File: src/rtl/dr_loader_pkg.sv
// Shared types and constants for the data-register byte loader.
// The optional WAIT timeout is enabled by defining DR_LOADER_TIMEOUT_EN.
package dr_loader_pkg;

  typedef enum logic [2:0] {
    ST_IDLE = 3'd0,
    ST_REQ  = 3'd1,
    ST_WAIT = 3'd2,
    ST_LOAD = 3'd3,
    ST_DONE = 3'd4
  } state_e;

  localparam logic [1:0] SZ_BYTE    = 2'b00;
  localparam logic [1:0] SZ_HALF    = 2'b01;
  localparam logic [1:0] SZ_WORD    = 2'b10;
  localparam logic [1:0] SZ_ILLEGAL = 2'b11;

  localparam logic [1:0] FS_SEXT = 2'b00;
  localparam logic [1:0] FS_ZEXT = 2'b01;
  localparam logic [1:0] FS_SHL  = 2'b10;
  localparam logic [1:0] FS_SHR  = 2'b11;

  localparam int TIMEOUT_CYCLES = 16;
  localparam int TMO_W          = 4;

  // Highest byte index (N-1) for a legal size code.
  function automatic logic [1:0] last_index(input logic [1:0] sz);
    case (sz)
      SZ_BYTE: last_index = 2'd0;
      SZ_HALF: last_index = 2'd1;
      default: last_index = 2'd3;
    endcase
  endfunction

endpackage

File: src/rtl/dr_byte_loader.sv
// Fetches a 1/2/4-byte operand one byte at a time and shifts it MSB-first into the data register.
// Define DR_LOADER_TIMEOUT_EN to abort a WAIT that sees no mem_valid for TIMEOUT_CYCLES cycles.
module dr_byte_loader
  import dr_loader_pkg::*;
#(
  parameter int ADDR_W = 16
) (
  input  logic              clk,
  input  logic              rst_n,
  input  logic              start,
  input  logic [ADDR_W-1:0] base_addr,
  input  logic [1:0]        size,
  input  logic              sext,
  input  logic              little,
  output logic              mem_rd,
  output logic [ADDR_W-1:0] mem_addr,
  input  logic              mem_valid,
  input  logic [7:0]        mem_data,
  output logic              dr_e,
  output logic [1:0]        dr_funsel,
  output logic [7:0]        dr_i,
  output logic              busy,
  output logic              done,
  output logic              err,
  output state_e            dbg_state
);

  // Handshake: mem_rd is a one-cycle request with mem_addr; the memory answers
  // later with a one-cycle mem_valid/mem_data, which is only accepted in WAIT.
  state_e            state_q;
  logic [1:0]        idx_q;
  logic [ADDR_W-1:0] base_q;
  logic [1:0]        size_q;
  logic              sext_q;
  logic              little_q;
  logic              mem_rd_q;
  logic [ADDR_W-1:0] mem_addr_q;
  logic              dr_e_q;
  logic [1:0]        dr_funsel_q;
  logic [7:0]        dr_i_q;
  logic              busy_q;
  logic              done_q;
  logic              err_q;
`ifdef DR_LOADER_TIMEOUT_EN
  logic [TMO_W-1:0]  tmo_q;
`endif

  logic [1:0]        first_off_d;
  logic [ADDR_W-1:0] first_addr_d;
  logic [1:0]        idx_d;
  logic [1:0]        next_off_d;
  logic [ADDR_W-1:0] next_addr_d;
  logic [1:0]        load_fs_d;

  // Little-endian operands are walked from the top byte down so the
  // register always receives the most significant byte first.
  always_comb begin
    first_off_d  = little ? last_index(size) : 2'd0;
    first_addr_d = base_addr + ADDR_W'(first_off_d);
    idx_d        = idx_q + 2'd1;
    next_off_d   = little_q ? (last_index(size_q) - idx_d) : idx_d;
    next_addr_d  = base_q + ADDR_W'(next_off_d);
    if (idx_q == 2'd0) begin
      load_fs_d = sext_q ? FS_SEXT : FS_ZEXT;
    end else begin
      load_fs_d = FS_SHL;
    end
  end

  always_ff @(posedge clk) begin
    if (!rst_n) begin
      state_q     <= ST_IDLE;
      idx_q       <= 2'd0;
      base_q      <= '0;
      size_q      <= 2'b00;
      sext_q      <= 1'b0;
      little_q    <= 1'b0;
      mem_rd_q    <= 1'b0;
      mem_addr_q  <= '0;
      dr_e_q      <= 1'b0;
      dr_funsel_q <= 2'b00;
      dr_i_q      <= 8'h00;
      busy_q      <= 1'b0;
      done_q      <= 1'b0;
      err_q       <= 1'b0;
`ifdef DR_LOADER_TIMEOUT_EN
      tmo_q       <= '0;
`endif
    end else begin
      mem_rd_q <= 1'b0;
      dr_e_q   <= 1'b0;
      done_q   <= 1'b0;
      err_q    <= 1'b0;
      case (state_q)
        ST_IDLE: begin
          if (start) begin
            if (size == SZ_ILLEGAL) begin
              err_q <= 1'b1;
            end else begin
              base_q     <= base_addr;
              size_q     <= size;
              sext_q     <= sext;
              little_q   <= little;
              idx_q      <= 2'd0;
              state_q    <= ST_REQ;
              busy_q     <= 1'b1;
              mem_rd_q   <= 1'b1;
              mem_addr_q <= first_addr_d;
            end
          end
        end
        ST_REQ: begin
          state_q    <= ST_WAIT;
          mem_addr_q <= '0;
`ifdef DR_LOADER_TIMEOUT_EN
          tmo_q      <= '0;
`endif
        end
        ST_WAIT: begin
          if (mem_valid) begin
            state_q     <= ST_LOAD;
            dr_e_q      <= 1'b1;
            dr_i_q      <= mem_data;
            dr_funsel_q <= load_fs_d;
          end
`ifdef DR_LOADER_TIMEOUT_EN
          else if (tmo_q == TMO_W'(TIMEOUT_CYCLES - 1)) begin
            state_q <= ST_IDLE;
            busy_q  <= 1'b0;
            err_q   <= 1'b1;
          end else begin
            tmo_q <= tmo_q + 1'b1;
          end
`endif
        end
        ST_LOAD: begin
          dr_funsel_q <= 2'b00;
          dr_i_q      <= 8'h00;
          if (idx_q == last_index(size_q)) begin
            state_q <= ST_DONE;
            done_q  <= 1'b1;
          end else begin
            idx_q      <= idx_d;
            state_q    <= ST_REQ;
            mem_rd_q   <= 1'b1;
            mem_addr_q <= next_addr_d;
          end
        end
        ST_DONE: begin
          state_q <= ST_IDLE;
          busy_q  <= 1'b0;
        end
        default: begin
          state_q <= ST_IDLE;
          busy_q  <= 1'b0;
        end
      endcase
    end
  end

  assign mem_rd    = mem_rd_q;
  assign mem_addr  = mem_addr_q;
  assign dr_e      = dr_e_q;
  assign dr_funsel = dr_funsel_q;
  assign dr_i      = dr_i_q;
  assign busy      = busy_q;
  assign done      = done_q;
  assign err       = err_q;
  assign dbg_state = state_q;

endmodule

File: config.mk
export PLATFORM = ihp-sg13g2
export DESIGN_NAME = dr_byte_loader
export DESIGN_NICKNAME = d
export VERILOG_FILES = /design/src/rtl/dr_loader_pkg.sv /design/src/rtl/dr_byte_loader.sv
export SDC_FILE = /design/constraint.sdc
export NUM_CORES = 1
export LEC_CHECK = 0
export ABC_AREA = 1
export BUFFER_PORTS_ARGS = -buffer_cell sg13g2_buf_2
export CORE_UTILIZATION = 46
export CTS_BUF_LIST = sg13g2_buf_16
export DETAILED_ROUTE_END_ITERATION = 10
export GPL_TIMING_DRIVEN = 0
export PLACE_DENSITY = 0.75
export SLEW_MARGIN = 40
export SYNTH_ARGS = -nofsm -noshare
export SYNTH_HDL_FRONTEND = slang
export SYNTH_SLANG_ARGS = --single-unit
File: constraint.sdc
create_clock -name clk -period 2.7 [get_ports clk]
set_input_delay 0.54 -clock clk [delete_from_list [all_inputs] [get_ports clk]]
set_output_delay 0.54 -clock clk [all_outputs]
set_load 0.1 [all_outputs]
======== Word level (Yosys, flattened, before mapping) ========
Index checks and enable logic that the tools add are counted.
word-level totals
  bits of input ports ..................... 32
  register bits after elaboration ......... 56
operators by class
  reduce and logical (&&, ||, !) cells .... 17
  bitwise logic cells ..................... 2
  multiplexer cells ....................... 35
  equality and inequality tests ........... 11
  add/subtract/negate cells ............... 4
operator list
  cell                                           number
  2-to-1 mux 16 bit                              3
  case mux 16 bit (3 select lines)               1
  adder 16 x 2 -> 16 bit                         2
  2-to-1 mux 2 bit                               9
  case mux 2 bit (2 select lines)                4
  case mux 8 bit (2 select lines)                1
  2-to-1 mux 3 bit                               4
  case mux 3 bit (4 select lines)                1
  AND reduction 3 bit                            4
  2-to-1 mux 1 bit                               9
  2-to-1 mux 8 bit                               1
  inequality test 2 bit, second input constant   4
  AND reduction 4 bit                            2
  == test 3 x 2 -> 1 bit, second input constant  2
  zero test 2 bit                                3
  AND reduction 2 bit                            3
  == test 2 x 1 -> 1 bit, second input constant  2
  case mux 1 bit (2 select lines)                2
  nonzero test 2 bit                             2
  == test 3 x 1 -> 1 bit, second input constant  1
  zero test 3 bit                                1
  nonzero test 3 bit                             1
  OR reduction 3 bit                             1
  adder 2 x 1 -> 2 bit, second input constant    1
  other kinds (4)                                5

======== Longest topological paths before layout ========
Gate-level depths: netlist (run 1).
  word-level depth ........................ 7
  depth in mapped cells ................... 17
  depth with buffers taken out ............ 17

======== Least setup slack after synthesis (run 1) ========
OpenSTA, ideal clock, no wires.
  path kind ............................... input-to-reg
  start ................................... input size[1]
  end ..................................... register mem_addr_q[15], in the netlist mem_addr[15]
  setup time .............................. 0.126 ns
  stages .................................. 17
  setup slack ............................. 0.636 ns
  arrival ................................. 1.939 ns
  cell sequence ........................... nand2_1 -> xnor2_1 -> nand2_1 -> o21ai_1 -> nand2_2 -> nor3_2 -> nand2_2 -> nor3_2 -> nand2_2 -> nor3_2 -> and2_1 -> nand2_2 -> nor3_2 -> nor2_1 -> nor2_1 -> a21oi_1 -> a21oi_1
on the way
  cells in the longest elaborated chain, start to end .. 7
  elaborated cells on any way between the ends .. 11
  those cells by class .................... add/sub: 1; eq/ne: 3; mux: 5; reduce/logical: 2
ends and longest elaborated chain
  element                                                    line                   text
  start, declared                                            dr_byte_loader.sv:12   input logic [1:0] size,
  == test 2 x 1 -> 1 bit or zero test 2 bit (tied branches)  dr_loader_pkg.sv:28    case (sz)
  case mux 2 bit (2 select lines)                            dr_loader_pkg.sv:28
  2-to-1 mux 2 bit                                           dr_byte_loader.sv:58   first_off_d = little ? last_index(size) : 2'd0;
  adder 16 x 2 -> 16 bit                                     dr_byte_loader.sv:59   first_addr_d = base_addr + ADDR_W'(first_off_d);
  2-to-1 mux 16 bit                                          dr_byte_loader.sv:97   if (size == SZ_ILLEGAL) begin
  2-to-1 mux 16 bit                                          dr_byte_loader.sv:96   if (start) begin
  case mux 16 bit (3 select lines)                           dr_byte_loader.sv:94   case (state_q)
  end signal, assigned                                       dr_byte_loader.sv:108  mem_addr_q <= first_addr_d;
  end signal, assigned                                       dr_byte_loader.sv:146  mem_addr_q <= next_addr_d;
  end, declared                                              dr_byte_loader.sv:37   logic [ADDR_W-1:0] mem_addr_q;
Several ways; a longest one is shown, not always the timed one. The select of a mux whose other input is x is not followed.
A chain may end at the register's enable or synchronous reset.

======== Worst setup path after layout (run 1) ========
  start ................................... input size[1]
  end ..................................... register mem_addr_q[0], in the netlist mem_addr[0]
The elaborated chain is that of the path after synthesis.

==> flow_summary.yaml, run 1 <==
outcome:
  outcome: "finished clean"
global_route:
  grt_busiest_layer: "Metal2"
  grt_start_max_net_pins: 9
  grt_use_metal4: 0.0008764
  overflow: 0
  first_global_vias: 2922
  grt_use_metal3: 0.1221
  antenna_found_initial: 0
  grtUsagemetal2: 0.2130
  grt_pass1_wl_mm: 19.13
  grt.total_usage: 0.08115
power:
  ir_worst_vdd_uv: 4140
  power_density_mw_per_mm2: 419.5
  p_leak_nw: 317.8
sta:
  fin_skew_ns: 0.002895
  fin_ws_ns: 0.2484
  drv_fanout: 0
  fmax_mhz: 407.9
  finalSetupViolations: 0
  max_slew_margin: 0.8955
  period_share: 0.9080
  post-route-min-period_ns: 2.452
  tightest_slew_ns: 0.2621
  hold_violations: 0
  rsz0062_at_grt: "false"
  maxSlewViolCount: 0
drt:
  drtIter0Drc: 182
  viasPerCell: 5.606
  drtAntennaViolNets: 0
  dr.pass1.iters: 4
  finalWirelength_mm: 12.16
  num_vias: 2932
  wl_per_cell_um: 23.25
  drc: 0
worst_setup_path:
  crit_required_ns: 2.74
  cp-start-kind: "primary input"
  crit_fanout: 8
  r2r_slack_ns: 0.38
  crit_arrival_ns: 2.49
  end_kind: "register"
  critPathKind: "primary input to register"
  ff2ff_path_depth: 12
floorplan:
  start_util: 0.4772
  ios: 66
  core_area_sq_mm: 0.01148
  die_y_um: 144.1
  tap_cells: 0
  die_w_um: 144.1
  dieArea_sq_mm: 0.02078
  row_count: 28
finish:
  diodes: 0
  n_fill_cell: 626
  fin_util: 0.6089
  drive_gt1_frac: 0.1874
  areaGrowthSynthToFinish_pct: 27.58
  nNetsFinal: 557
placement:
  gp_congestion: 0.4727
  place_ws_ns: -0.2463
  dp_hpwl_mm: 9.672
  port_buffers: 64
synth:
  syn_area_sq_mm: 0.005479
  syn_avg_cell_area_sq_um: 14.42
  synth_xor_area_frac: 0.01060
  ys_seq_area_frac: 0.5007
  synth.distinct_cells: 28
  synth_warnings: 1
  synthMuxAreaShare: 0
  ys_ff_latch: 56
  synth_compound_area_frac: 0.1900
  synth_comb_area_leader: "simple AND/OR/NAND/NOR gates"
  netlist_instances: 380
  synth-simple-area-share: 0.2288
clock_network:
  h-tree-depth: 3
  insertion_delay_ns: 0.16
  tritoncts: "done"
  postCtsSetupRepairBufs: 0
  cts_root_buf: "buf_16"
  cts_buffers: 9
  cts.sinks: 56
  clkTransAtPathRegs_ns: 0.02
  cts_max_path_buffers: 2
min_path:
  hold_path_depth: 2
  min_path_type: "register to register"
job:
  cap_violations: 0
-- cell families after synthesis --
logic type,Yosys count
xor gates and xnor gates,4
AOI/OAI and AO/OA,111
buffers and inverters,61
other,1
and+or+nand+nor,147
DFF,56
-- final timing paths --
check	endpoint	from
setup / recovery	mem_addr[0]	size[1]
hold / removal	sext_q	sext_q
setup reg to reg	mem_addr[0]	dbg_state[2]
hold reg to reg	sext_q	sext_q
-- layout by cell type (no fill, tap or decap) --
cell type  Yosys  final
buf_2          1     65
dfrbpq_1      56     56
tiehi          1     56
a21oi_1       56     55
nor2_1        55     53
inv_1         47     46
o21ai_1       44     44
nand2_1       34     34
buf_1         12     27
nand3_1       16     16
nor3_1        13     13
buf_16         0      9
nor3_2         7      7
nand2_2        6      6
a22oi_1        6      6
nor2_2         2      4
nand2b_1       4      4
a21oi_2        2      3
and2_1         3      3
xnor2_1        2      2
xor2_1         2      2
nor2b_1        2      2
a21o_1         2      2
nand4_1        2      2
nor2b_2        1      1
nand3b_1       1      1
inv_2          0      1
a221oi_1       1      1
nand2b_2       1      1
buf_8          1      1
-- worst max-delay path, stage by stage --
cell and delay [ns]:
buf_2 0.07, nand2_1 0.07, a21oi_1 0.10, nand3b_1 0.16, nor2_2 0.20, inv_1 0.13, buf_1 0.21, a21oi_2 0.27
inv_2 0.19, buf_2 0.13, buf_1 0.17, nor3_1 0.17, nor2_1 0.07
-- report_power, final --
part | switching, mW | internal, mW
sequential | 0.0599 | 1.35
combinational | 0.620 | 0.191
clock | 0.231 | 0.484
total | 0.912 | 2.02
-- stage by stage --
| step | hold slack (ns) | total power [mW] | instance area [sq um] | TNS, ns | std cells |
|---|---|---|---|---|---|
| after floorplan | 0.2698 | 1.989 | 5879 | 0 | 435 |
| after global placement | 0.2838 | 2.177 | 6459 | 0 | 499 |
| after detailed placement | 0.2866 | 2.217 | 6568 | -1.405 | 514 |
| after CTS | 0.2958 | 2.941 | 6982 | 0 | 523 |
| after global routing | 0.3122 | 3.048 | 6991 | 0 | 523 |
| final | 0.2995 | 2.933 | 6991 | 0 | 523 |
-- timing repair --
| item | in CTS | in global routing |
|---|---|---|
| endpoints found under the setup margin | 2 | 8 |
| hold buffers | 0 | 0 |
| gates resized for setup | 1 | 3 |
-- layout make-up --
type	instances	area [sq um]	share of cell area
Sequential cell	56	2743	0.3924
Multi-Input combinational cell	262	2366	0.3384
Timing Repair Buffer	79	689.5	0.09862
Clock buffer	9	408.2	0.05840
Tie cell	56	406.4	0.05814
Inverter	47	257.6	0.03685
Buffer	14	119.8	0.01713
-- registers in the layout, summed over array words and instances, names as in the netlist, 2 cells and up --
register and cells:
dbg_state 3, dr_funsel 2, mem_addr 16, size_q 2, base_q 16, idx_q 2, dr_i 8
-- metal layers --
metal / routed length [um] / vias up
Metal1: - / 1542
Metal4: 378 / 0
Metal5: 0 / -
Metal3: 5129 / 68
Metal2: 6653 / 1322
-- synth_stat cells, drive strengths merged --
library cell / n / area (sq um)
a21o: 2 / 25.40
a21oi: 58 / 537.1
a221oi: 1 / 14.52
a22oi: 6 / 65.09
and2: 3 / 27.22
buf: 14 / 119.8
dfrbpq: 56 / 2743
inv: 47 / 255.8
nand2: 40 / 312.1
nand2b: 5 / 50.80
nand3: 16 / 145.2
nand3b: 1 / 12.70
nand4: 2 / 21.77
nor2: 57 / 420.9
nor2b: 3 / 30.84
nor3: 20 / 232.2
o21ai: 44 / 399.2
tiehi: 1 / 7.258
xnor2: 2 / 29.03
xor2: 2 / 29.03
No activity file was read; power rests on OpenSTA's default activity.
==> run 2, diff against run 1 <==
--- a/config.mk
+++ b/config.mk
@@ -7,11 +7,11 @@
 export LEC_CHECK = 0
 export ABC_AREA = 1
 export BUFFER_PORTS_ARGS = -buffer_cell sg13g2_buf_2
-export CORE_UTILIZATION = 46
+export CORE_UTILIZATION = 56
 export CTS_BUF_LIST = sg13g2_buf_16
 export DETAILED_ROUTE_END_ITERATION = 10
 export GPL_TIMING_DRIVEN = 0
-export PLACE_DENSITY = 0.75
+export PLACE_DENSITY_LB_ADDON = 0.05
 export SLEW_MARGIN = 40
 export SYNTH_ARGS = -nofsm -noshare
 export SYNTH_HDL_FRONTEND = slang
==> run 2 against run 1 <==
Net effect:
- clock skew down 0.0010 ns
- global-route usage rose by 1.6 points
- fmax decreased by 1.9%
- clock power about the same
- non-clock buffer count is the same
- critical endpoint is now mem_addr[1]
==> flow_summary.yaml, run 2 (synthesis gave the netlist of run 1 again) <==
outcome:
  outcome: "finished clean"
worst_setup_path:
  crit_arrival_ns: 2.53
  cpMostUsedCell: "a21oi_1"
  critPathKind: "primary input to register"
  crit_required_ns: 2.73
  critical_path.top_delay_family: "buffers and inverters"
  cp-start-kind: "primary input"
  cp_num_cells: 13
  path_cells: "buf_2, nand2_1, a21oi_1, nand3b_1, nor2_2, inv_1, buf_1, a21oi_2, inv_1, buf_2, buf_1, a21oi_1, a21oi_1"
  ff2ff_path_depth: 15
  path_buf_inv: 6
  end_kind: "register"
  cp_slowest_cell: "a21oi_2"
  max_stage_delay_ns: 0.25
  crit_fanout: 8
min_path:
  hold_path_depth: 2
  min_path_type: "register to register"
clock_network:
  cts.sinks: 56
  clkTransAtPathRegs_ns: 0.02
  cts_buffers: 9
  cts_max_path_buffers: 2
  cts_root_buf: "buf_16"
  insertion_delay_ns: 0.16
  tritoncts: "done"
  h-tree-depth: 3
  postCtsSetupRepairBufs: 0
finish:
  fin_util: 0.7516
  final_common_cell: "buf_2"
  n_fill_cell: 459
  mostFrequentLayoutCells: "buf_2 (65), dfrbpq_1 (56), tiehi (56)"
  nNetsFinal: 557
  drive_gt1_frac: 0.1855
  areaGrowthSynthToFinish_pct: 27.55
  diodes: 0
  instances_no_fill: 523
sta:
  max_slew_margin: 0.8907
  finalSetupViolations: 0
  post-route-min-period_ns: 2.500
  fmax_mhz: 400.0
  fin_skew_ns: 0.001851
  hold_violations: 0
  holdWs_ns: 0.2957
  drv_fanout: 0
  tightest_slew_ns: 0.2740
  rsz0062_at_grt: "false"
  maxSlewViolCount: 0
  period_share: 0.9258
  timing.setup.tns_ns: 0
job:
  cap_violations: 0
floorplan:
  dieArea_sq_mm: 0.01793
  die_y_um: 133.9
  ios: 66
  start_util: 0.5893
  tap_cells: 0
  die_w_um: 133.9
  core_area_sq_mm: 0.009299
  row_count: 25
drt:
  wl_per_cell_um: 23.90
  finalWirelength_mm: 12.50
  dr.pass1.iters: 4
  metal2_length_mm: 6.635
  drtIter0Drc: 245
  dr_wl_metal4_um: 779
  num_vias: 3011
  drc: 0
  viasPerCell: 5.757
  drtAntennaViolNets: 0
  routed-wl-metal3_mm: 5.084
global_route:
  grt_start_max_net_pins: 9
  first_global_vias: 2891
  antenna_found_initial: 0
  grt_pass1_wl_mm: 19.05
  overflow: 0
  grt.total_usage: 0.09738
placement:
  gp_congestion: 0.4837
  dp.cells: 514
  port_buffers: 64
  dp_hpwl_mm: 9.871
power:
  power_density_mw_per_mm2: 420.8
  p_leak_nw: 176.9
  ir_worst_vdd_uv: 5159
[run 2: cell type report]
class	count	area, sq um	area share
multi-input cells	262	2366	0.3385
repair buffers	79	689.5	0.09865
clock buffers	9	408.2	0.05841
plain buffers	14	119.8	0.01713
tie cells	56	406.4	0.05815
inverters	47	255.8	0.03660
flip-flops and latches	56	2743	0.3925
[run 2: worst paths after layout]
check | startpoint | to | slack (ns)
setup reg to reg | dbg_state[2] | mem_addr[1] | 0.29
setup / recovery | size[0] | mem_addr[1] | 0.20
hold reg to reg | sext_q | sext_q | 0.30
hold / removal | sext_q | sext_q | 0.30
[run 2: worst min-delay path, cell delays in order (launching register included)]
cell,delay [ns]
dfrbpq_1,0.16
inv_1,0.04
a21oi_1,0.05
[run 2: repair_timing]
item / in CTS / in global routing
endpoints found under the hold margin: 0 / 0
endpoints found under the setup margin: 2 / 8
hold buffers: 0 / 0
resized for setup: 1 / 2
[run 2: routing by layer]
| metal | track usage | share of wire |
|---|---|---|
| Metal3 | 0.1389 | 0.41 |
| Metal2 | 0.2620 | 0.53 |
| Metal4 | 0.004204 | 0.062 |
| Metal5 | 0 | 0 |
[run 2: report_power, final]
part           switching (mW)  internal [mW]
clock network           0.230          0.484
logic                   0.629          0.191
registers              0.0611           1.35
[run 2: through the flow]
stage	worst slack [ns]	power (mW)	instance area, sq um
finish	0.2003	2.941	6989
floorplan	0.6356	1.989	5879
CTS	0.09196	2.944	6982
global placement	0.02981	2.175	6459
detailed placement	-0.1754	2.222	6568
global route	0.03995	3.051	6989
==> run 3, diff against run 2 <==
--- a/config.mk
+++ b/config.mk
@@ -6,10 +6,10 @@
 export NUM_CORES = 1
 export LEC_CHECK = 0
 export ABC_AREA = 1
-export BUFFER_PORTS_ARGS = -buffer_cell sg13g2_buf_2
-export CORE_UTILIZATION = 56
+export CORE_UTILIZATION = 62
 export CTS_BUF_LIST = sg13g2_buf_16
 export DETAILED_ROUTE_END_ITERATION = 10
+export DONT_BUFFER_PORTS = 1
 export GPL_TIMING_DRIVEN = 0
 export PLACE_DENSITY_LB_ADDON = 0.05
 export SLEW_MARGIN = 40
==> run 3 against run 2 <==
Net effect:
- critical endpoint unchanged
- sequential cell count is the same
- setup slack gained 0.079 ns
- power shrank 3.1%
==> flow_summary.yaml, run 3 (synthesis gave the netlist of run 1 again) <==
finish:
  diodes: 0
  areaGrowthSynthToFinish_pct: 17.05
  mostFrequentLayoutCells: "tiehi (56), a21oi_1 (55), nor2_1 (53), dfrbpq_1 (53), inv_1 (47)"
  drive_gt1_frac: 0.07843
  final_common_cell: "tiehi"
  instances_no_fill: 459
  nNetsFinal: 493
  fin_util: 0.7553
  n_fill_cell: 381
  final_area_sq_mm: 0.006414
sta:
  tightest_slew_ns: 0.4579
  holdWs_ns: 0.2946
  maxSlewViolCount: 0
  hold_violations: 0
  period_share: 0.8967
  max_slew_margin: 0.8174
  fin_ws_ns: 0.2790
  drv_fanout: 0
  timing.setup.tns_ns: 0
  post-route-min-period_ns: 2.421
  fin_skew_ns: 0.006035
  rsz0062_at_grt: "false"
  finalSetupViolations: 0
  fmax_mhz: 413.1
placement:
  dp.cells: 450
  gp_congestion: 0.4904
  place_area_sq_mm: 0.005988
  port_buffers: 0
  place_ws_ns: -0.1923
  dp_hpwl_mm: 8.845
power:
  power_density_mw_per_mm2: 444.1
  ir_worst_vdd_uv: 2835
  p_total_mw: 2.849
  p_leak_nw: 164.2
worst_setup_path:
  cp_slowest_cell: "dfrbpq_2"
  path_buf_inv: 6
  cp-start-kind: "register"
  cpMostUsedCell: "inv_1"
  critPathKind: "register to register"
  max_stage_delay_ns: 0.34
  critical_path.top_delay_family: "buffers and inverters"
  end_kind: "register"
  path_cells: "nor2_2, inv_1, nand3b_1, nor2_2, inv_1, buf_1, a21oi_2, inv_1, buf_2, buf_1, a21oi_1, a21oi_1"
  crit_arrival_ns: 2.46
  crit_fanout: 8
  crit_required_ns: 2.74
floorplan:
  start_util: 0.6453
  core_area_sq_mm: 0.008491
  die_w_um: 129.0
  dieArea_sq_mm: 0.01664
  die_y_um: 129.0
  ios: 66
  row_count: 24
  tap_cells: 0
drt:
  drc: 0
  num_vias: 2680
  viasPerCell: 5.839
  dr.pass1.iters: 4
  drtAntennaViolNets: 0
  finalWirelength_mm: 11.13
  drtIter0Drc: 144
  wl_per_cell_um: 24.24
global_route:
  antenna_found_initial: 0
  grt_pass1_wl_mm: 17.42
  grt.total_usage: 0.09671
  overflow: 0
  first_global_vias: 2768
  grt_start_max_net_pins: 9
clock_network:
  tritoncts: "done"
  h-tree-depth: 3
  postCtsSetupRepairBufs: 0
  ctsHoldBuffers: 0
  insertion_delay_ns: 0.16
  clkTransAtPathRegs_ns: 0.02
  cts.sinks: 56
  cts_max_path_buffers: 2
  cts_root_buf: "buf_16"
  cts_buffers: 9
job:
  cap_violations: 0
outcome:
  outcome: "finished clean"
min_path:
  min_path_type: "register to register"
==> run 3: cell count changes in the layout (fill, tap and decap cells not counted), sizes merged <==
cell | previous run | this run
buf | 102 | 38
==> run 3: path summary, 6_finish.rpt <==
kind                 from          end  slack [ns]  cells past startpoint
min                sext_q       sext_q        0.29                      2
max          dbg_state[2]  mem_addr[1]        0.28                     12
min reg2reg        sext_q       sext_q        0.29                      2
max reg2reg  dbg_state[2]  mem_addr[1]        0.28                     12
==> run 3: worst reg2reg max path: stages, from the launching register on <==
cell and delay [ns]:
dfrbpq_2 0.34, nor2_2 0.18, inv_1 0.16, nand3b_1 0.17
nor2_2 0.21, inv_1 0.11, buf_1 0.19, a21oi_2 0.23
inv_1 0.21, buf_2 0.14, buf_1 0.18, a21oi_1 0.11
a21oi_1 0.07
==> run 3: where the power goes <==
| part | internal, mW | switching, mW |
|---|---|---|
| Sequential | 1.35 | 0.368 |
| Clock | 0.484 | 0.224 |
| Combinational | 0.135 | 0.289 |
| Total | 1.97 | 0.882 |
==> run 3: metal layers <==
metal / global-route usage / vias up / wire [um]
Metal4: 0.002011 / 0 / 374
Metal1: - / 1411 / -
Metal3: 0.1518 / 64 / 5019
Metal5: 0 / - / 0
Metal2: 0.2439 / 1205 / 5732
==> run 3: cell type report <==
cell class / count / area [sq um] / share of cell area
multi-input combinational: 262 / 2366 / 0.3689
sequential: 56 / 2749 / 0.4286
tie: 56 / 406.4 / 0.06337
inverter: 47 / 255.8 / 0.03989
buffer: 14 / 119.8 / 0.01867
clock buffer: 9 / 408.2 / 0.06365
timing repair buffer: 15 / 108.9 / 0.01697
==> run 3: what timing repair did <==
| item | CTS | global route |
|---|---|---|
| hold endpoints to repair | 0 | 0 |
| endpoints found under the setup margin | 12 | 12 |
| gates resized for setup | 3 | 3 |
